This run uses the IHP SG13G2 PDK with a modified .lib file. The gates' delay, capacitance and power values were changed, so the results differ from those of the original IHP SG13G2. The other PDK files (.lef, .gds, wire RC) are unchanged.

### src/rtl/quadrature_encoder_emulator.sv
// quadrature_encoder_emulator
//   Turns signed step commands into incremental-encoder A/B/Z waveforms so the
//   servo QEI can be exercised without a motor (loopback, bring-up, HIL).
//
//   Optional feature macro: QENC_INDEX_EN
//     defined   - an angle counter (0..CPR-1) follows every edge and enc_z is
//                 high for the single quadrature state where angle==0, phase==00.
//     undefined - enc_z is tied low and no angle logic is built.
//
// Ports
//   clk, reset_n        rising-edge clock, synchronous active-low reset
//   cmd_valid/ready     command handshake; ready only while idle
//   cmd_steps           signed edge count (>0 forward, <0 reverse, 0 = no-op)
//   cmd_period          clk cycles per edge (0 behaves as 1)
//   abort               stop the running command, outputs hold
//   enc_a/enc_b/enc_z   registered quadrature outputs
//   busy                command running
//   done                one-cycle pulse on normal completion
//   position            signed count of emitted edges (wraps)
module quadrature_encoder_emulator #(
    parameter int STEP_W   = 16,
    parameter int PERIOD_W = 16,
    parameter int POS_W    = 32,
    parameter int CPR      = 2000
) (
    input  logic                     clk,
    input  logic                     reset_n,
    input  logic                     cmd_valid,
    output logic                     cmd_ready,
    input  logic signed [STEP_W-1:0] cmd_steps,
    input  logic [PERIOD_W-1:0]      cmd_period,
    input  logic                     abort,
    output logic                     enc_a,
    output logic                     enc_b,
    output logic                     enc_z,
    output logic                     busy,
    output logic                     done,
    output logic signed [POS_W-1:0]  position
);

    if (CPR < 4) begin : g_cpr_check
        $error("CPR must be at least 4");
    end

    typedef enum logic {S_IDLE, S_RUN} state_t;

    state_t                   state, state_nxt;
    logic [STEP_W-1:0]        remaining, remaining_nxt;
    logic                     dir, dir_nxt;          // 1 = forward
    logic [PERIOD_W-1:0]      timer, timer_nxt;
    logic [PERIOD_W-1:0]      reload, reload_nxt;    // effective period - 1
    logic [1:0]               qidx, qidx_nxt;
    logic signed [POS_W-1:0]  position_nxt;
    logic                     done_nxt;

    logic                     accept;
    logic                     tail;
    logic                     last_edge_due;
    logic                     step;
    logic [STEP_W-1:0]        abs_steps;
    logic [PERIOD_W-1:0]      cmd_reload;

    assign cmd_ready = (state == S_IDLE);
    assign busy      = (state == S_RUN);
    assign accept    = cmd_valid && cmd_ready;

    // Magnitude kept unsigned so the most negative step count stays legal.
    assign abs_steps  = cmd_steps[STEP_W-1] ? $unsigned(-cmd_steps) : $unsigned(cmd_steps);
    assign cmd_reload = (cmd_period == '0) ? '0 : cmd_period - PERIOD_W'(1);

    // After the final edge the FSM stays in RUN for one cycle with remaining==0;
    // that cycle produces the done pulse together with the return to IDLE.
    assign tail          = (state == S_RUN) && (remaining == '0);
    assign last_edge_due = (timer == '0) && (remaining == STEP_W'(1));
    // abort suppresses an edge unless it is the final one (completion wins).
    assign step          = (state == S_RUN) && (remaining != '0) && (timer == '0) &&
                           (!abort || (remaining == STEP_W'(1)));

    // State register and all datapath registers.
    always_ff @(posedge clk) begin
        if (!reset_n) begin
            state     <= S_IDLE;
            remaining <= '0;
            dir       <= 1'b1;
            timer     <= '0;
            reload    <= '0;
            qidx      <= 2'd0;
            position  <= '0;
            done      <= 1'b0;
            enc_a     <= 1'b0;
            enc_b     <= 1'b0;
        end else begin
            state     <= state_nxt;
            remaining <= remaining_nxt;
            dir       <= dir_nxt;
            timer     <= timer_nxt;
            reload    <= reload_nxt;
            qidx      <= qidx_nxt;
            position  <= position_nxt;
            done      <= done_nxt;
            // Phase index 0..3 walks {A,B} = 00,10,11,01: B is the MSB and A the
            // XOR of both bits, so a +/-1 index step flips exactly one channel.
            enc_a     <= qidx_nxt[1] ^ qidx_nxt[0];
            enc_b     <= qidx_nxt[1];
        end
    end

    // Next-state logic.
    always_comb begin
        state_nxt = state;
        case (state)
            S_IDLE: if (accept && (abs_steps != '0)) state_nxt = S_RUN;
            S_RUN: begin
                if (tail)                         state_nxt = S_IDLE;
                else if (abort && !last_edge_due) state_nxt = S_IDLE;
            end
            default: state_nxt = S_IDLE;
        endcase
    end

    // Datapath / output next values.
    always_comb begin
        remaining_nxt = remaining;
        dir_nxt       = dir;
        timer_nxt     = timer;
        reload_nxt    = reload;
        qidx_nxt      = qidx;
        position_nxt  = position;
        done_nxt      = 1'b0;

        if (accept) begin
            remaining_nxt = abs_steps;
            dir_nxt       = !cmd_steps[STEP_W-1];
            reload_nxt    = cmd_reload;
            timer_nxt     = cmd_reload;
            if (abs_steps == '0) done_nxt = 1'b1;
        end

        if (tail) done_nxt = 1'b1;

        if ((state == S_RUN) && (remaining != '0))
            timer_nxt = (timer == '0) ? reload : timer - PERIOD_W'(1);

        if (step) begin
            remaining_nxt = remaining - STEP_W'(1);
            qidx_nxt      = dir ? qidx + 2'd1 : qidx - 2'd1;
            position_nxt  = dir ? position + POS_W'(1) : position - POS_W'(1);
        end
    end

`ifdef QENC_INDEX_EN
    localparam int AW = $clog2(CPR);

    logic [AW-1:0] angle, angle_nxt;

    always_comb begin
        angle_nxt = angle;
        if (step) begin
            if (dir) angle_nxt = (angle == AW'(CPR - 1)) ? '0 : angle + AW'(1);
            else     angle_nxt = (angle == '0) ? AW'(CPR - 1) : angle - AW'(1);
        end
    end

    // Index is registered from the same next values as A/B so all three align.
    always_ff @(posedge clk) begin
        if (!reset_n) begin
            angle <= '0;
            enc_z <= 1'b1;
        end else begin
            angle <= angle_nxt;
            enc_z <= (angle_nxt == '0) && (qidx_nxt == 2'd0);
        end
    end
`else
    assign enc_z = 1'b0;
`endif

endmodule

### config.mk
export PLATFORM = ihp-sg13g2
export DESIGN_NAME = quadrature_encoder_emulator
export DESIGN_NICKNAME = d
export VERILOG_FILES = /design/src/rtl/quadrature_encoder_emulator.sv
export SDC_FILE = /design/constraint.sdc
export NUM_CORES = 1
export LEC_CHECK = 0
export BUFFER_PORTS_ARGS = -buffer_cell sg13g2_buf_4
export CELL_PAD_IN_SITES_DETAIL_PLACEMENT = 0
export CELL_PAD_IN_SITES_GLOBAL_PLACEMENT = 1
export CORE_ASPECT_RATIO = 0.8
export CORE_MARGIN = 25
export CORE_UTILIZATION = 42
export DETAILED_ROUTE_END_ITERATION = 8
export LIB_FILES = /design/modified/sg13g2_stdcell_typ_1p20V_25C.lib
export PLACE_DENSITY = 0.83
export SLEW_MARGIN = 10
export SYNTH_ARGS = -nofsm -noshare
export SYNTH_HDL_FRONTEND = slang
export SYNTH_SLANG_ARGS = --single-unit
### constraint.sdc
create_clock -name clk -period 1.8 [get_ports clk]
set_clock_uncertainty 0.2 [all_clocks]
set_input_delay 0.36 -clock clk [delete_from_list [all_inputs] [get_ports clk]]
set_output_delay 0.36 -clock clk [all_outputs]
set_load 0.05 [all_outputs]
### ihp-sg13g2_excerpts/config.mk
# From ihp-sg13g2/config.mk (excerpt)
# The design's config.mk overrides what is set with ?=.
export DONT_USE_CELLS += \
sg13g2_lgcp_1 \
sg13g2_sighold \
sg13g2_slgcp_1 \
sg13g2_dfrbp_2
export CORE_MARGIN ?= 17.5
export PLACE_DENSITY ?= 0.65
export MIN_ROUTING_LAYER    ?= Metal2
export MAX_ROUTING_LAYER    ?= Metal5
### ihp-sg13g2_excerpts/tech.lef
# From ihp-sg13g2/lef/sg13g2_tech.lef (excerpt)
LAYER Metal1
  TYPE ROUTING ;
  DIRECTION HORIZONTAL ;
  PITCH 0.42 ;
  WIDTH 0.16 ;
END Metal1
LAYER Metal2
  TYPE ROUTING ;
  DIRECTION VERTICAL ;
  PITCH 0.48 ;
  WIDTH 0.20 ;
END Metal2
LAYER Metal3
  TYPE ROUTING ;
  DIRECTION HORIZONTAL ;
  PITCH 0.42 ;
  WIDTH 0.20 ;
END Metal3
LAYER Metal4
  TYPE ROUTING ;
  DIRECTION VERTICAL ;
  PITCH 0.48 ;
  WIDTH 0.20 ;
END Metal4
LAYER Metal5
  TYPE ROUTING ;
  DIRECTION HORIZONTAL ;
  PITCH 0.42 ;
  WIDTH 0.20 ;
END Metal5
# From ihp-sg13g2/lef/sg13g2_stdcell.lef (excerpt)
SITE CoreSite
  CLASS CORE ;
  SIZE 0.48 BY 3.78 ;
END CoreSite
### ihp-sg13g2_excerpts/setRC.tcl
# From ihp-sg13g2/setRC.tcl (excerpt)
# kohm/um and pF/um, for estimates until the routed wires are extracted.
set_layer_rc -layer Metal2 -resistance 2.53519E-03 -capacitance 1.69121E-04
set_layer_rc -layer Metal3 -resistance 1.54329E-03 -capacitance 1.82832E-04
set_layer_rc -layer Metal4 -resistance 6.31424E-04 -capacitance 1.66454E-04
set_layer_rc -layer Metal5 -resistance 6.84051E-04 -capacitance 8.57431E-05
set_wire_rc -signal -resistance 2.07259E-03 -capacitance 1.73072E-04
set_wire_rc -clock -resistance 2.48603E-03 -capacitance 1.44812E-04
### ihp-sg13g2_excerpts/modified/cells.lib
/* modified .lib (not the original values) */
/* Excerpt of the modified library that the flow read. Cells: for some kinds of gate, the type with
   the most total area after synthesis of run 1. It also covers part of the worst setup path after
   synthesis of run 1. Delay tables are given for some arcs of that path, cut to the rows and
   columns near its slews and loads. Where several tables fit an arc's edges, the slowest sets its
   delay; tables that set no delay on this path are left out. Further tables are examples, with
   their first few index points only. Other cells, attributes and tables are omitted. */
/* /design/modified/sg13g2_stdcell_typ_1p20V_25C.lib (modified) */
library (sg13g2_stdcell_typ_1p20V_25C) {
  delay_model : table_lookup;
  capacitive_load_unit (1,pf);
  leakage_power_unit : "1pW";
  time_unit : "1ns";
  voltage_unit : "1V";
  nom_voltage : 1.2;
  power_lut_template (POWER_7x7ds1) {
    variable_1 : input_transition_time;
    variable_2 : total_output_net_capacitance;
  }
  lu_table_template (TIMING_DELAY_7x7ds1) {
    variable_1 : input_net_transition;
    variable_2 : total_output_net_capacitance;
  }
  power_lut_template (passive_POWER_7x1ds1) {
    variable_1 : input_transition_time;
  }
  cell (sg13g2_a21oi_1) {
    area : 9.072;
    cell_leakage_power : 214.072;
    pin (Y) {
      direction : "output";
      function : "!((A1*A2)+B1)";
      timing () {
        related_pin : "A1";
        timing_sense : negative_unate;
        timing_type : combinational;
        cell_rise (TIMING_DELAY_7x7ds1) {
          index_1 ("0.0186, 0.0966");
          index_2 ("0.001, 0.0234");
          values ( \
            "0.0394046, 0.150111", \
            "0.0610242, 0.177376" \
          );
        }
      }
      internal_power () {
        related_pin : "B1";
        rise_power (POWER_7x7ds1) {
          index_1 ("0.0186, 0.0966, 0.174");
          index_2 ("0.001, 0.0234");
          values ( \
            "0.00227092, 0.00272402", \
            "0.00221073, 0.00247201", \
            "0.00236667, 0.00239449" \
          );
        }
      }
    }
    pin (A1) {
      direction : "input";
      capacitance : 0.00274267;
    }
    pin (A2) {
      direction : "input";
      capacitance : 0.00277504;
    }
    pin (B1) {
      direction : "input";
      capacitance : 0.00261924;
    }
  }
  cell (sg13g2_and2_1) {
    area : 9.072;
    cell_leakage_power : 188.526;
    pin (X) {
      direction : "output";
      function : "(A*B)";
    }
    pin (A) {
      direction : "input";
      capacitance : 0.00325448;
    }
    pin (B) {
      direction : "input";
      capacitance : 0.00324623;
    }
  }
  cell (sg13g2_and4_1) {
    area : 14.5152;
    pin (X) {
      direction : "output";
      function : "(A*B*C*D)";
      timing () {
        related_pin : "A";
        timing_sense : positive_unate;
        timing_type : combinational;
        cell_rise (TIMING_DELAY_7x7ds1) {
          index_1 ("0.0186, 0.0966");
          index_2 ("0.001, 0.0234, 0.039");
          values ( \
            "0.108094, 0.186817, 0.230107", \
            "0.136667, 0.216042, 0.259255" \
          );
        }
      }
    }
    pin (A) {
      direction : "input";
      capacitance : 0.00303331;
    }
    pin (B) {
      direction : "input";
      capacitance : 0.00319461;
    }
    pin (C) {
      direction : "input";
      capacitance : 0.00318872;
    }
    pin (D) {
      direction : "input";
      capacitance : 0.00319891;
    }
  }
  cell (sg13g2_buf_1) {
    area : 7.2576;
    cell_leakage_power : 127.968;
    pin (X) {
      direction : "output";
      function : "A";
    }
    pin (A) {
      direction : "input";
      capacitance : 0.00239919;
    }
  }
  cell (sg13g2_buf_2) {
    area : 9.072;
    pin (X) {
      direction : "output";
      function : "A";
      timing () {
        related_pin : "A";
        timing_sense : positive_unate;
        timing_type : combinational;
        cell_rise (TIMING_DELAY_7x7ds1) {
          index_1 ("0.0186, 0.0966");
          index_2 ("0.001, 0.0468");
          values ( \
            "0.0493401, 0.111058", \
            "0.0822874, 0.144956" \
          );
        }
        cell_fall (TIMING_DELAY_7x7ds1) {
          index_1 ("0.174, 0.3294");
          index_2 ("0.001, 0.0468, 0.078");
          values ( \
            "0.10664, 0.163598, 0.194729", \
            "0.136254, 0.197399, 0.228479" \
          );
        }
      }
    }
    pin (A) {
      direction : "input";
      capacitance : 0.00277642;
    }
  }
  cell (sg13g2_dfrbpq_1) {
    area : 48.9888;
    cell_leakage_power : 898.508;
    pin (Q) {
      direction : "output";
      function : "IQ";
      timing () {
        related_pin : "CLK";
        timing_sense : non_unate;
        timing_type : rising_edge;
        cell_fall (TIMING_DELAY_7x7ds1) {
          index_1 ("0.0186, 0.0966, 0.174");
          index_2 ("0.039, 0.0648");
          values ( \
            "0.299789, 0.370057", \
            "0.346372, 0.416602", \
            "0.377387, 0.447596" \
          );
        }
      }
    }
    pin (CLK) {
      direction : "input";
      capacitance : 0.00254811;
      internal_power () {
        rise_power (passive_POWER_7x1ds1) {
          index_1 ("0.0186, 0.0966");
          values ( \
            "0.0145818, 0.0140719" \
          );
        }
      }
    }
    pin (D) {
      direction : "input";
      capacitance : 0.00130605;
    }
    pin (RESET_B) {
      direction : "input";
      capacitance : 0.00467973;
    }
    ff (IQ,IQN) {
      clear : "RESET_B'";
      clocked_on : "CLK";
      next_state : "D";
    }
  }
  cell (sg13g2_inv_1) {
    area : 5.4432;
    cell_leakage_power : 81.2741;
    pin (Y) {
      direction : "output";
      function : "!(A)";
      timing () {
        related_pin : "A";
        timing_sense : negative_unate;
        timing_type : combinational;
        cell_rise (TIMING_DELAY_7x7ds1) {
          index_1 ("0.0186, 0.0966, 0.174");
          index_2 ("0.001, 0.0234, 0.039");
          values ( \
            "0.024472, 0.101027, 0.152483", \
            "0.0474017, 0.151581, 0.205087", \
            "0.0588566, 0.191626, 0.251372" \
          );
        }
      }
    }
    pin (A) {
      direction : "input";
      capacitance : 0.00255203;
    }
  }
  cell (sg13g2_mux2_1) {
    area : 18.144;
    cell_leakage_power : 559.19;
    pin (X) {
      direction : "output";
      function : "(!S*A0)+(S*A1)";
      timing () {
        related_pin : "S";
        timing_sense : negative_unate;
        timing_type : combinational;
        when : "(A0 * !A1)";
        cell_rise (TIMING_DELAY_7x7ds1) {
          index_1 ("0.0186, 0.0966");
          index_2 ("0.001, 0.0234");
          values ( \
            "0.113251, 0.181108", \
            "0.145886, 0.213845" \
          );
        }
      }
    }
    pin (A0) {
      direction : "input";
      capacitance : 0.00247469;
    }
    pin (A1) {
      direction : "input";
      capacitance : 0.0025673;
    }
    pin (S) {
      direction : "input";
      capacitance : 0.00449478;
    }
  }
  cell (sg13g2_nand2_1) {
    area : 7.2576;
    cell_leakage_power : 203.114;
    pin (Y) {
      direction : "output";
      function : "!(A*B)";
      timing () {
        related_pin : "A";
        timing_sense : negative_unate;
        timing_type : combinational;
        cell_rise (TIMING_DELAY_7x7ds1) {
          index_1 ("0.0186, 0.0966, 0.174");
          index_2 ("0.001, 0.0234, 0.039");
          values ( \
            "0.0268072, 0.102495, 0.153513", \
            "0.0515726, 0.152825, 0.205663", \
            "0.0639316, 0.192703, 0.251852" \
          );
        }
      }
    }
    pin (A) {
      direction : "input";
      capacitance : 0.00366513;
    }
    pin (B) {
      direction : "input";
      capacitance : 0.00378221;
    }
  }
  cell (sg13g2_nor2_1) {
    area : 7.2576;
    cell_leakage_power : 149.262;
    pin (Y) {
      direction : "output";
      function : "!(A+B)";
      timing () {
        related_pin : "A";
        timing_sense : negative_unate;
        timing_type : combinational;
        cell_rise (TIMING_DELAY_7x7ds1) {
          index_1 ("0.0186, 0.0966, 0.174");
          index_2 ("0.001, 0.0234, 0.039");
          values ( \
            "0.0515959, 0.212688, 0.323116", \
            "0.080701, 0.250969, 0.361769", \
            "0.0965156, 0.284371, 0.396584" \
          );
        }
      }
    }
    pin (A) {
      direction : "input";
      capacitance : 0.00325353;
    }
    pin (B) {
      direction : "input";
      capacitance : 0.00312339;
    }
  }
  cell (sg13g2_o21ai_1) {
    area : 9.072;
    cell_leakage_power : 163.366;
    pin (Y) {
      direction : "output";
      function : "!((A1+A2)*B1)";
      timing () {
        related_pin : "A1";
        timing_sense : negative_unate;
        timing_type : combinational;
        cell_fall (TIMING_DELAY_7x7ds1) {
          index_1 ("0.0186, 0.0966, 0.174");
          index_2 ("0.001, 0.0234");
          values ( \
            "0.0546844, 0.166833", \
            "0.0863904, 0.208335", \
            "0.106065, 0.243432" \
          );
        }
      }
      internal_power () {
        related_pin : "B1";
        rise_power (POWER_7x7ds1) {
          index_1 ("0.0186, 0.0966, 0.174");
          index_2 ("0.001, 0.0234, 0.039");
          values ( \
            "0.00181245, 0.00236207, 0.00235391", \
            "0.00164831, 0.00210947, 0.00215118", \
            "0.001807, 0.00195466, 0.00210059" \
          );
        }
      }
    }
    pin (A1) {
      direction : "input";
      capacitance : 0.00428187;
    }
    pin (A2) {
      direction : "input";
      capacitance : 0.00424256;
    }
    pin (B1) {
      direction : "input";
      capacitance : 0.00407623;
    }
  }
  cell (sg13g2_or3_1) {
    area : 12.7008;
    cell_leakage_power : 199.954;
    pin (X) {
      direction : "output";
      function : "(A+B+C)";
    }
    pin (A) {
      direction : "input";
      capacitance : 0.00233481;
    }
    pin (B) {
      direction : "input";
      capacitance : 0.00227487;
    }
    pin (C) {
      direction : "input";
      capacitance : 0.00216277;
    }
  }
  cell (sg13g2_or4_1) {
    area : 14.5152;
    pin (X) {
      direction : "output";
      function : "(A+B+C+D)";
      timing () {
        related_pin : "A";
        timing_sense : positive_unate;
        timing_type : combinational;
        cell_fall (TIMING_DELAY_7x7ds1) {
          index_1 ("0.0186, 0.0966, 0.174");
          index_2 ("0.001, 0.0234");
          values ( \
            "0.290667, 0.426336", \
            "0.331516, 0.467151", \
            "0.360982, 0.497595" \
          );
        }
      }
    }
    pin (A) {
      direction : "input";
      capacitance : 0.00232906;
    }
    pin (B) {
      direction : "input";
      capacitance : 0.00224744;
    }
    pin (C) {
      direction : "input";
      capacitance : 0.00221795;
    }
    pin (D) {
      direction : "input";
      capacitance : 0.00214406;
    }
  }
  cell (sg13g2_tiehi) {
    area : 7.2576;
    cell_leakage_power : 101.035;
    pin (L_HI) {
      direction : "output";
      function : "1";
    }
  }
  cell (sg13g2_xnor2_1) {
    area : 14.5152;
    cell_leakage_power : 488.865;
    pin (Y) {
      direction : "output";
      function : "!(A^B)";
      timing () {
        related_pin : "A";
        timing_sense : non_unate;
        timing_type : combinational;
        cell_rise (TIMING_DELAY_7x7ds1) {
          index_1 ("0.0186, 0.0966, 0.174");
          index_2 ("0.001, 0.0234");
          values ( \
            "0.0549401, 0.188279", \
            "0.0827572, 0.220769", \
            "0.100038, 0.248831" \
          );
        }
      }
    }
    pin (A) {
      direction : "input";
      capacitance : 0.00539692;
    }
    pin (B) {
      direction : "input";
      capacitance : 0.00488478;
    }
  }
}
(results with the modified .lib)
Yosys cells after proc, flatten, opt, wreduce, memory -nomap -nowiden
Cells that the tools add are included.
Storage, ports and cells
  flip-flop bits (word level): 87
  input bits: 36
  output and inout port bits: 38
  logic and storage cells: 58
Operators by class
  add/sub/neg operators: 8
  equality and inequality tests: 1
  mux-type cells: 17
  bitwise logic cells: 2
  reductions and logical operators: 20
Operator list (number)
  $mux 16: 7
  $logic_not 16->1: 4
  $sub 16x1->16 const B: 3
  $add 32x2->32 const B: 1
  $mux 32: 1
  $reduce_bool 16->1: 2
  $sub 32x2->32 const B: 1
  $eq 16x1->1 const B: 1
  $neg 16->16: 1
  $logic_and 1x1->1: 8
  $mux 1: 6
  $mux 2: 2
  $reduce_bool 2->1: 2
  $logic_not 1->1: 3
  $add 2x1->2 const B: 1
  $pmux 1 s2: 1
  $sub 2x1->2 const B: 1
  $logic_or 1x1->1: 1
  $not 1->1: 1
  $xor 1x1->1: 1

Depth between registers and ports, before layout
Gate-level depths: netlist of run 1.
  depth after elaboration: 7
  gate-level depth with buffers: 10
  mapped depth without buffers: 6

Worst setup path after synthesis of run 1
OpenSTA, ideal clock, no wires.
  kind: register to register
  start point: register position[1]
  end point: register position[26]
  setup time: 0.145 ns
  data arrival time: 1.741 ns
  required time: 1.455 ns
  slack: -0.285 ns
  cell stages (with the launch flop): 9
  path buffers: 2
  clock period less this slack: 2.085 ns
  path through: dfrbpq_1 > buf_2 > or4_1 > o21ai_1 > and3_1 > and4_1 > buf_2 > o21ai_1 > mux2_1
Between the ends
  word-level cells in the longest chain between the ends: 2
  elaborated cells on any way between the ends: 3
  classes of those cells: add/sub: 2; mux: 1
RTL lines
  start: declaration: line 38  | output logic signed [POS_W-1:0] position
  start signal: assignment: line 99  | position <= position_nxt;
  $sub 32x2->32 or $add 32x2->32 (tied branches): line 147  | position_nxt = dir ? position + POS_W'(1) : position - POS_W'(1);
  $mux 32 *: line 147
Every way passes the cells marked *; elsewhere a longest branch is shown, timed or not.
A chain may end at the register's enable or synchronous reset.

Worst setup path after layout of run 1
  start point: register timer[10]
  end point: register position[10]
Between the ends
  word-level cells in the longest chain between the ends: 3
RTL lines
  start: declaration: line 50  | logic [PERIOD_W-1:0] timer, timer_nxt;
  start signal: assignment: line 96  | timer <= timer_nxt;
  $logic_not 16->1: line 76  | assign step = (state == S_RUN) && (remaining != '0) && (timer == '0) &&
  $logic_and 1x1->1 (2 in series): line 76
Every way passes these cells.

The excerpt's cells in the synthesized netlist of run 1
Cells by type
  dfrbpq_1: number 86, total area 4213.0 µm²
  a21oi_1: number 86, total area 780.2 µm²
  o21ai_1: number 59, total area 535.2 µm²
  buf_1: number 58, total area 420.9 µm²
  nand2_1: number 53, total area 384.7 µm²
  nor2_1: number 52, total area 377.4 µm²
  mux2_1: number 19, total area 344.7 µm²
  xnor2_1: number 23, total area 333.8 µm²
  and2_1: number 31, total area 281.2 µm²
  and4_1: number 13, total area 188.7 µm²
  or3_1: number 14, total area 177.8 µm²
  or4_1: number 12, total area 174.2 µm²
  buf_2: number 12, total area 108.9 µm²
  inv_1: number 17, total area 92.5 µm²
  tiehi: number 1, total area 7.3 µm²
  other types (18): number 233, total area 2630.0 µm²
  total: number 769, total area 11050.7 µm²

Worst setup path after synthesis of run 1, arc by arc
OpenSTA, ideal clock, no wires.
Start of the path
  kind: register to register
  launch clock arrival: 0.0000 ns
Arc by arc
  dfrbpq_1: pins CLK to Q, edges rise to fall, input transition 0.0000 ns, fanout 2, load 0.0527 pF, arc delay 0.3261 ns, output arrival 0.3261 ns
  buf_2: pins A to X, edges fall to fall, input transition 0.2042 ns, fanout 7, load 0.0230 pF, arc delay 0.1402 ns, output arrival 0.4663 ns
  or4_1: pins A to X, edges fall to fall, input transition 0.0468 ns, fanout 3, load 0.0101 pF, arc delay 0.3604 ns, output arrival 0.8266 ns
  o21ai_1: pins A2 to Y, edges fall to rise, input transition 0.1008 ns, fanout 6, load 0.0210 pF, arc delay 0.2790 ns, output arrival 1.1057 ns
  and3_1: pins A to X, edges rise to rise, input transition 0.2849 ns, fanout 4, load 0.0126 pF, arc delay 0.1993 ns, output arrival 1.3050 ns
  and4_1: pins A to X, edges rise to rise, input transition 0.0706 ns, fanout 1, load 0.0028 pF, arc delay 0.1336 ns, output arrival 1.4386 ns
  buf_2: pins A to X, edges rise to rise, input transition 0.0378 ns, fanout 6, load 0.0194 pF, arc delay 0.0823 ns, output arrival 1.5209 ns
  o21ai_1: pins A1 to Y, edges rise to fall, input transition 0.0451 ns, fanout 1, load 0.0044 pF, arc delay 0.0833 ns, output arrival 1.6042 ns
  mux2_1: pins S to X, edges fall to rise, input transition 0.0724 ns, fanout 1, load 0.0013 pF, arc delay 0.1366 ns, output arrival 1.7409 ns
At the end point
  data arrival time: 1.7409 ns
  required time: 1.4555 ns
  slack: -0.2854 ns

(results with the modified .lib)
==> out/qor.yml, run 1 <==
timing:
  final-setup-viol-count: 64
  hold_viol_final: 0
  fin_crit_sh: 1.09
  fmax_ghz: 0.510
  layout_min_cycle_time_ns: 1.96
  worstMarginPinSlew_ns: 0.315
  slew_headroom: 0.874
  rsz0062_at_grt: "yes"
  drv_slew: 0
  drv_fanout: 1
  setup_ws_ns: -0.159
routing:
  routed_wl_mm: 28.3
  drt-pass1-iter-count: 5
  dr_total_vias: 6917
  drt_iter0_drc: 403
  vias_per_cell: 6.10
  wl_per_cell_um: 25.0
  ant_nets: 0
  drc: 0
floorplan:
  num_rows: 37
  initial_core_util: 0.438
  die_h_um: 195
  dieArea_um2: 45100
  nWellTaps: 0
  io_pins: 74
  die_x_um: 231
  coreArea_um2: 25200
placement:
  port_buffers: 72
  dpl_cell_area_um2: 14100
  gp_congestion: 0.510
  place.detailed.hpwl_mm: 22.0
synthesis:
  synth-seq-cells: 86
  ys.flop_type: "dfrbpq_1"
  synth_cells: 769
  avgSynthCellArea_um2: 14.4
  synth_largest_area_cell: "dfrbpq_1"
  yosys.cell_types.count: 33
  synth_top_area_share: 0.381
  yosysWarnings: 1
  syn_area_um2: 11100
  synth_area_leaders: "dfrbpq_1, a21oi_1, o21ai_1"
  seq_area_frac_synth: 0.381
cells_and_area:
  final_area_um2: 15600
  area_growth_pct: 40.9
  fillers: 1349
  num_antenna_cells: 0
  utilization: 0.617
  finalNetCount: 1157
  final_layout_size_suffix_gt1_frac: 0.204
status:
  status: "finished, violations left"
  violations: "max-fanout violations, negative setup slack"
clock_tree:
  ctsHoldBuffers: 0
  clkLatencyLatePin_ns: 0.27
  tritoncts: "built"
  clock_sinks: 86
  cts.clk_slew.worst_paths_ns: 0.03
  clock_path_buffers: 2
  numCtsBuffers: 17
  cts-root-buf: "buf_8"
  cts_max_level: 4
pwr:
  powerDensity_nw_per_um2: 414
  swShare: 0.189
  peakVddDrop_mv: 11.5
  intPower_w: 0.00523
  leakagePower_nw: 1180
  clkPwrFrac: 0.306
  switching_power_w: 0.00122
  p_seq_frac: 0.564
  comb_power_share: 0.130
worst_hold_path:
  hp-class: "in -> reg"
global_routing:
  grt_first_pass_wirelength_mm: 44.2
  grt_use_total: 0.0817
  grt_max_degree: 17
  grt_pass1_vias: 6788
  antenna_found_initial: 0
  grt_overflow: 0
setup_path:
  worstPathRequired_ns: 1.72
  worstSetupPathType: "reg -> reg"
  cp_max_fo: 7
  worstPathArrival_ns: 1.88
  startpoint_type: "flip-flop"
  worst_setup_path_end_kind: "flip-flop"
run:
  maxCapViolations: 0
cell usage after synthesis (all sizes together), types with 7 or more instances:
cell type and count:
a21oi 86, dfrbpq 86, buf 71, o21ai 59, nand2 55, nor2 53, nor3 36, and2 31
nor4 31, xnor2 23, a221oi 22, a22oi 22, nand3 21, mux2 19, nor2b 18, inv 17
nand4 17, and3 16, or3 14, a21o 13, and4 13, nand2b 12, or4 12, xor2 12
or2 7
path summary, 6_finish.rpt:
kind	slack, ns	cells after the start	end	startpoint
setup / recovery	-0.16	9	position[10]$_SDFFE_PN0P_	timer[10]$_SDFFE_PN0P_
hold / removal	0.11	3	remaining[15]$_SDFFE_PN0P_	cmd_steps[15]
setup reg to reg	-0.16	9	position[10]$_SDFFE_PN0P_	timer[10]$_SDFFE_PN0P_
hold reg to reg	0.15	2	reload[2]$_SDFFE_PN0P_	reload[2]$_SDFFE_PN0P_
cell families after synthesis:
logic type	share of synthesized area
compound gates	0.184
xor+xnor	0.0460
buf+inv	0.0576
flops	0.381
mux	0.0312
other cells	0.00131
simple gates	0.298
critical path: stages (launching register included):
cell and delay [ns]:
dfrbpq_2 0.22, or4_1 0.33, nor4_2 0.17, buf_1 0.11, buf_2 0.08, and4_1 0.18
nand2_2 0.12, buf_8 0.11, or3_1 0.23, a21oi_1 0.07
final cells by class:
cell class | instances | area (um^2) | area share
timing repair buffer | 319 | 3240 | 0.208
multi-input combinational | 593 | 6490 | 0.417
clock buffer | 32 | 876 | 0.0563
tie | 87 | 631 | 0.0405
sequential | 86 | 4240 | 0.272
inverter | 17 | 92.5 | 0.00594
what timing repair did:
action	4_1_cts	5_1_grt
setup endpoints to repair	65	69
setup buffers	12	18
gates resized for setup	32	31
pin swaps	37	40
metrics by stage:
step,setup TNS [ns],total power [W],setup WS (ns),hold slack (ns),std cells
detailed placement,-4.73,0.00442,-0.128,0.143,1073
floorplan,-2.57,0.00412,-0.203,0.121,854
global route,-11.08,0.00667,-0.247,0.0871,1134
finish,-4.42,0.00645,-0.159,0.108,1134
CTS,-1.76,0.00643,-0.0900,0.0903,1117
global placement,-1.42,0.00439,-0.0719,0.138,1073
placed cells by master (no fill, tap or decap), types with 11 or more instances in the layout:
cell      netlist  routed
buf_8           0      13
nor2b_1        18      17
a21oi_1        86      74
dfrbpq_1       86      69
buf_2          12      47
nand2b_1       12      12
buf_1          58     192
o21ai_1        59      59
nor3_1         36      26
nand3_1        21      21
xor2_1         12      12
mux2_1         19      19
nand4_1        17      17
a221oi_1       22      22
a22oi_1        22      22
inv_1          17      17
buf_4           1      81
or3_1          14      14
nor2_1         52      50
xnor2_1        23      23
tiehi           1      86
a21oi_2         0      12
nand2_1        53      51
and2_1         31      31
and3_1         16      14
and4_1         13      11
or4_1          12      12
dfrbpq_2        0      17
buf_16          0      18
a21o_1         13      13
nor4_2          8      21
flip-flops by register name, indices dropped and copies added, names as in the netlist:
signal and flops:
dir 1, done 1, busy 1, remaining 16
qidx 1, timer 16, position 32, reload 16
enc_a 1, enc_b 1
routing by layer:
layer	track usage	routed length, um
Metal4	0.00238	1560
Metal3	0.128	12300
Metal5	0	28
Metal2	0.204	14400
power groups by stage:
stage | Sequential, W | Clock [W] | Combinational (W)
6_report | 0.00364 | 0.00198 | 0.000840
5_1_grt | 0.00364 | 0.00210 | 0.000924
4_1_cts | 0.00364 | 0.00201 | 0.000782
3_5_place_dp | 0.00366 | 0 | 0.000758
3_3_place_gp | 0.00366 | 0 | 0.000734
2_1_floorplan | 0.00367 | 0 | 0.000450
No activity file was read; power rests on OpenSTA's default activity.
==> run 2: changes to the inputs <==
--- a/config.mk
+++ b/config.mk
@@ -14,6 +14,7 @@
 export DETAILED_ROUTE_END_ITERATION = 8
 export LIB_FILES = /design/modified/sg13g2_stdcell_typ_1p20V_25C.lib
 export PLACE_DENSITY = 0.83
+export REMOVE_ABC_BUFFERS = 1
 export SLEW_MARGIN = 10
 export SYNTH_ARGS = -nofsm -noshare
 export SYNTH_HDL_FRONTEND = slang
(results with the modified .lib)
==> out/qor.yml, run 2 (same netlist as run 1, synthesis figures left out) <==
setup_path:
  worstPathArrival_ns: 1.90  # +0.02 ns
  worstSetupPathType: "reg -> reg"
  cp_max_fo: 7  # unchanged
  worst_setup_path_end_kind: "flip-flop"
  startpoint_type: "flip-flop"
  worstPathRequired_ns: 1.72  # about the same
cells_and_area:
  largest_reg_flops: 32  # unchanged
  area_growth_pct: 42.3
  finalNetCount: 1172  # +1.3%
  layout_commonest_cell: "buf_1"
  final_cell_mix: "buf_1, tiehi, buf_4"
  final_layout_size_suffix_gt1_frac: 0.194  # -0.00965
  regMostFlops: "position"
  num_antenna_cells: 0  # unchanged
routing:
  drt_iter0_drc: 539  # +34%
  metal4_length_mm: 1.29  # -17%
  drc: 0  # unchanged
  wl_per_cell_um: 24.7  # -1.2%
  drt-pass1-iter-count: 4  # -1
  vias_per_cell: 6.09  # -0.21%
  ant_nets: 0  # unchanged
  wl_metal3_mm: 12.2  # -0.88%
  routed_wl_mm: 28.2  # -0.33%
  metal2_length_mm: 14.7  # +2.2%
  dr_total_vias: 6963  # +0.67%
clock_tree:
  clock_path_buffers: 2  # unchanged
  tritoncts: "built"
  cts-root-buf: "buf_8"
  cts_max_level: 4  # unchanged
  numCtsBuffers: 17  # unchanged
  clkLatencyLatePin_ns: 0.27  # about the same
  clock_sinks: 86  # unchanged
  cts.clk_slew.worst_paths_ns: 0.03  # about the same
status:
  violations: "max-fanout violations, negative setup slack"
  status: "finished, violations left"
floorplan:
  die_x_um: 231  # unchanged
  coreArea_um2: 25200  # unchanged
  initial_core_util: 0.438  # unchanged
  io_pins: 74  # unchanged
  die_h_um: 195  # unchanged
  num_rows: 37  # unchanged
  nWellTaps: 0  # unchanged
  dieArea_um2: 45100  # unchanged
timing:
  fin_tns_setup_ns: -4.66  # -0.241 ns
  worstMarginPinSlew_ns: 0.258  # -0.0566 ns
  setup_ws_ns: -0.175  # -0.0161 ns
  fmax_ghz: 0.506  # -0.82%
  drv_fanout: 1  # unchanged
  fin_crit_sh: 1.10  # +0.00896
  drv_slew: 0  # unchanged
  hold_viol_final: 0  # unchanged
  rsz0062_at_grt: "yes"
  slew_headroom: 0.897  # +0.0226
  final-setup-viol-count: 51  # -20%
  layout_min_cycle_time_ns: 1.98  # +0.0161 ns
global_routing:
  grt_overflow: 0  # unchanged
  grt_max_degree: 17  # unchanged
  grt_pass1_vias: 6897  # +1.6%
  antenna_found_initial: 0  # unchanged
  grt_first_pass_wirelength_mm: 44.6  # +0.85%
  grt_use_total: 0.0818  # +0.0000840
placement:
  gp_congestion: 0.512  # +0.35%
  port_buffers: 72  # unchanged
  place.detailed.hpwl_mm: 21.9  # -0.37%
  dp_slack_ns: -0.164  # -0.0357 ns
pwr:
  swShare: 0.186  # -0.00351
  p_seq_frac: 0.566  # +0.002
  peakVddDrop_mv: 6.58  # -43%
  switching_power_w: 0.00119  # -2.5%
  comb_power_share: 0.135  # +0.005
  leakagePower_nw: 1180  # about the same
  clkPwrFrac: 0.299  # -0.007
  intPower_w: 0.00522  # -0.26%
  powerDensity_nw_per_um2: 407  # -1.6%
worst_hold_path:
  hp-class: "in -> reg"
run:
  maxCapViolations: 0  # unchanged
## run 2: power groups by stage
| stage | combinational (W) | sequential [W] | clock (W) |
|---|---|---|---|
| global placement | 0.000742 | 0.00364 | 0 |
| floorplan | 0.000404 | 0.00368 | 0 |
| detailed placement | 0.000769 | 0.00365 | 0 |
| finish | 0.000864 | 0.00363 | 0.00192 |
| global route | 0.000948 | 0.00363 | 0.00203 |
| CTS | 0.000805 | 0.00362 | 0.00194 |
## run 2: final cells by class
type | count | area (um^2)
tie | 87 | 631
sequential | 86 | 4220
clock buffer | 27 | 840
fill | 1323 | 9510
multi-input combinational | 593 | 6450
timing repair buffer | 334 | 3490
inverter | 17 | 92.5
## run 2: metal layers
metal	share of wire	global-route usage
Metal3	0.43	0.130
Metal5	0	0
Metal2	0.52	0.204
Metal4	0.046	0.00143
## run 2: path summary, 6_finish.rpt
path	slack, ns	cells past startpoint	endpoint	startpoint
max	-0.18	8	position[20]$_SDFFE_PN0P_	timer[9]$_SDFFE_PN0P_
min	0.09	3	timer[15]$_SDFFE_PN0P_	cmd_period[15]
max reg2reg	-0.18	8	position[20]$_SDFFE_PN0P_	timer[9]$_SDFFE_PN0P_
min reg2reg	0.14	2	reload[14]$_SDFFE_PN0P_	reload[14]$_SDFFE_PN0P_
## run 2: stage by stage
| stage | hold slack, ns | util | area [um^2] | total power, W | instances |
|---|---|---|---|---|---|
| after floorplan | 0.122 | - | 11100 | 0.00408 | 783 |
| after global placement | 0.137 | 0.559 | 14100 | 0.00439 | 1092 |
| after detailed placement | 0.137 | 0.559 | 14100 | 0.00442 | 1092 |
| after CTS | 0.0738 | 0.609 | 15400 | 0.00637 | 1133 |
| after global routing | 0.0778 | 0.623 | 15700 | 0.00661 | 1144 |
| final | 0.0932 | 0.623 | 15700 | 0.00641 | 1144 |
## run 2: what timing repair did
action                                  in CTS  in global routing
setup buffers                               15                 15
resized for setup                           49                 45
endpoints found under the setup margin      59                 68
pin swaps                                   47                 53
hold buffers                                 0                  0
## run 2: worst max-delay path, cell delays in order (launching register included)
cell and delay (ns):
dfrbpq_1 0.21, or4_1 0.34, nor4_2 0.19, nand4_1 0.22, buf_4 0.15, buf_16 0.08, nor3_2 0.15, mux2_1 0.14
mux2_1 0.15
==> run 3: changes to the inputs <==
--- a/config.mk
+++ b/config.mk
@@ -10,10 +10,10 @@
 export CELL_PAD_IN_SITES_GLOBAL_PLACEMENT = 1
 export CORE_ASPECT_RATIO = 0.8
 export CORE_MARGIN = 25
-export CORE_UTILIZATION = 42
+export CORE_UTILIZATION = 30
 export DETAILED_ROUTE_END_ITERATION = 8
 export LIB_FILES = /design/modified/sg13g2_stdcell_typ_1p20V_25C.lib
-export PLACE_DENSITY = 0.83
+export PLACE_DENSITY = 0.63
 export REMOVE_ABC_BUFFERS = 1
 export SLEW_MARGIN = 10
 export SYNTH_ARGS = -nofsm -noshare
(results with the modified .lib)
==> out/qor.yml, run 3 (same netlist as run 1, synthesis figures left out) <==
floorplan:
  die_x_um: 265  # +14%
  dieArea_um2: 58700  # +30%
  num_rows: 45  # +22%
  die_h_um: 222  # +14%
  coreArea_um2: 36400  # +44%
  initial_core_util: 0.303  # -0.134
  nWellTaps: 0  # unchanged
  io_pins: 74  # unchanged
cells_and_area:
  final_layout_size_suffix_gt1_frac: 0.184  # -0.00966
  instances_no_fill: 1166  # +1.9%
  final_cell_mix: "buf_1, tiehi, buf_4"
  largest_reg_flops: 32  # unchanged
  layout_commonest_cell: "buf_1"
  finalNetCount: 1194  # +1.9%
  num_antenna_cells: 0  # unchanged
  area_growth_pct: 43.6
  regMostFlops: "position"
timing:
  drv_fanout: 1  # unchanged
  layout_min_cycle_time_ns: 1.99  # +0.0171 ns
  holdWs_ns: 0.0986  # +0.00547 ns
  drv_slew: 0  # unchanged
  setup_ws_ns: -0.192  # -0.0171 ns
  fmax_ghz: 0.502  # -0.86%
  hold_viol_final: 0  # unchanged
  fin_crit_sh: 1.11  # +0.00948
  worstMarginPinSlew_ns: 0.277  # +0.0184 ns
  rsz0062_at_grt: "yes"
  final-setup-viol-count: 51  # unchanged
  slew_headroom: 0.890  # -0.00732
setup_path:
  worstSetupPathType: "reg -> reg"
  r2r_cells: 10  # +2
  cp.buffers_inverters: 4  # +2
  startpoint_type: "flip-flop"
  critPathMaxStageDelay_ns: 0.34  # about the same
  worstPathRequired_ns: 1.72  # about the same
  slowest_stage: "or4_1"
  cp_cell_sequence: "or4_1 -> nor4_2 -> buf_2 -> nand4_1 -> buf_4 -> buf_1 -> buf_8 -> nor3_2 -> mux2_1 -> mux2_1"
  path_common_cell: "mux2_1"
  cp_max_fo: 7  # unchanged
  path_depth: 10  # +2
  worstPathArrival_ns: 1.91  # about the same
  worst_setup_path_end_kind: "flip-flop"
  crit_family: "simple AND/OR/NAND/NOR gates"
global_routing:
  grt_max_degree: 17  # unchanged
  grt_use_total: 0.0644  # -0.0174
  antenna_found_initial: 0  # unchanged
  grt_overflow: 0  # unchanged
  grt_pass1_vias: 7010  # +1.6%
  grt_first_pass_wirelength_mm: 44.3  # -0.48%
clock_tree:
  numCtsBuffers: 17  # unchanged
  cts-root-buf: "buf_8"
  tritoncts: "built"
  clock_sinks: 86  # unchanged
  ctsHoldBuffers: 0  # unchanged
  clkLatencyLatePin_ns: 0.27  # about the same
  cts_max_level: 4  # unchanged
  cts.clk_slew.worst_paths_ns: 0.02  # about the same
  clock_path_buffers: 2  # unchanged
status:
  status: "finished, violations left"
  violations: "max-fanout violations, negative setup slack"
worst_hold_path:
  hp-class: "in -> reg"
  hold_depth: 3  # unchanged
routing:
  wl_per_cell_um: 24.1  # -2.4%
  ant_nets: 0  # unchanged
  dr_total_vias: 6548  # -6.0%
  drt_iter0_drc: 272  # -50%
  routed_wl_mm: 28.1  # -0.56%
  drc: 0  # unchanged
  vias_per_cell: 5.62  # -7.7%
  drt-pass1-iter-count: 4  # unchanged
placement:
  port_buffers: 72  # unchanged
  gp_congestion: 0.516  # +0.90%
  place.detailed.hpwl_mm: 22.5  # +2.5%
  dp.cells: 1115  # +2.1%
pwr:
  leakagePower_nw: 2320  # +97%
  powerDensity_nw_per_um2: 403  # -1.0%
  peakVddDrop_mv: 4.79  # -27%
run:
  maxCapViolations: 0  # unchanged
-- run 3: cell type report --
| class | instances | area, um^2 |
|---|---|---|
| tie cells | 87 | 631 |
| inverters | 17 | 92.5 |
| fillers | 2327 | 20500 |
| repair buffers | 356 | 3680 |
| clock buffers | 27 | 840 |
| flip-flops and latches | 86 | 4210 |
| multi-input cells | 593 | 6410 |
-- run 3: metrics by stage --
stage          utilization  setup WS (ns)  area, um^2  total power (W)  TNS [ns]
6_report             0.436         -0.192       15900          0.00640     -5.37
5_1_grt              0.436         -0.350       15900          0.00662    -13.86
4_1_cts              0.432         -0.209       15700          0.00643     -7.77
3_5_place_dp         0.393         -0.229       14300          0.00443     -7.57
3_3_place_gp         0.393         -0.157       14300          0.00442     -4.45
2_1_floorplan            -          -1.16       11100          0.00408    -67.17
-- run 3: final timing paths --
kind / startpoint / end / slack (ns)
max reg2reg: timer[9]$_SDFFE_PN0P_ / position[22]$_SDFFE_PN0P_ / -0.19
min: cmd_steps[15] / remaining[15]$_SDFFE_PN0P_ / 0.1
min reg2reg: reload[14]$_SDFFE_PN0P_ / reload[14]$_SDFFE_PN0P_ / 0.14
max: timer[9]$_SDFFE_PN0P_ / position[22]$_SDFFE_PN0P_ / -0.19
-- run 3: worst min-delay path, cell delays in order --
cell and delay [ns]:
buf_4 0.07, nand3_1 0.05, a21oi_1 0.04
-- run 3: report_power, final --
part           internal, W  switching [W]
clock network      0.00127       0.000644
registers          0.00358      0.0000429
logic             0.000365       0.000485
-- run 3: layer usage --
metal / up-vias / GRT usage / wire [um]
Metal2: 2944 / 0.142 / 13800
Metal1: 3548 / - / -
Metal3: 56 / 0.117 / 13900
Metal5: - / 0 / 0
Metal4: 0 / 0.000299 / 338
-- run 3: what timing repair did --
item,CTS,global route
setup buffers,21,9
endpoints found under the setup margin,66,68
pin swaps,65,21
gates cloned,0,0
resized for setup,56,18
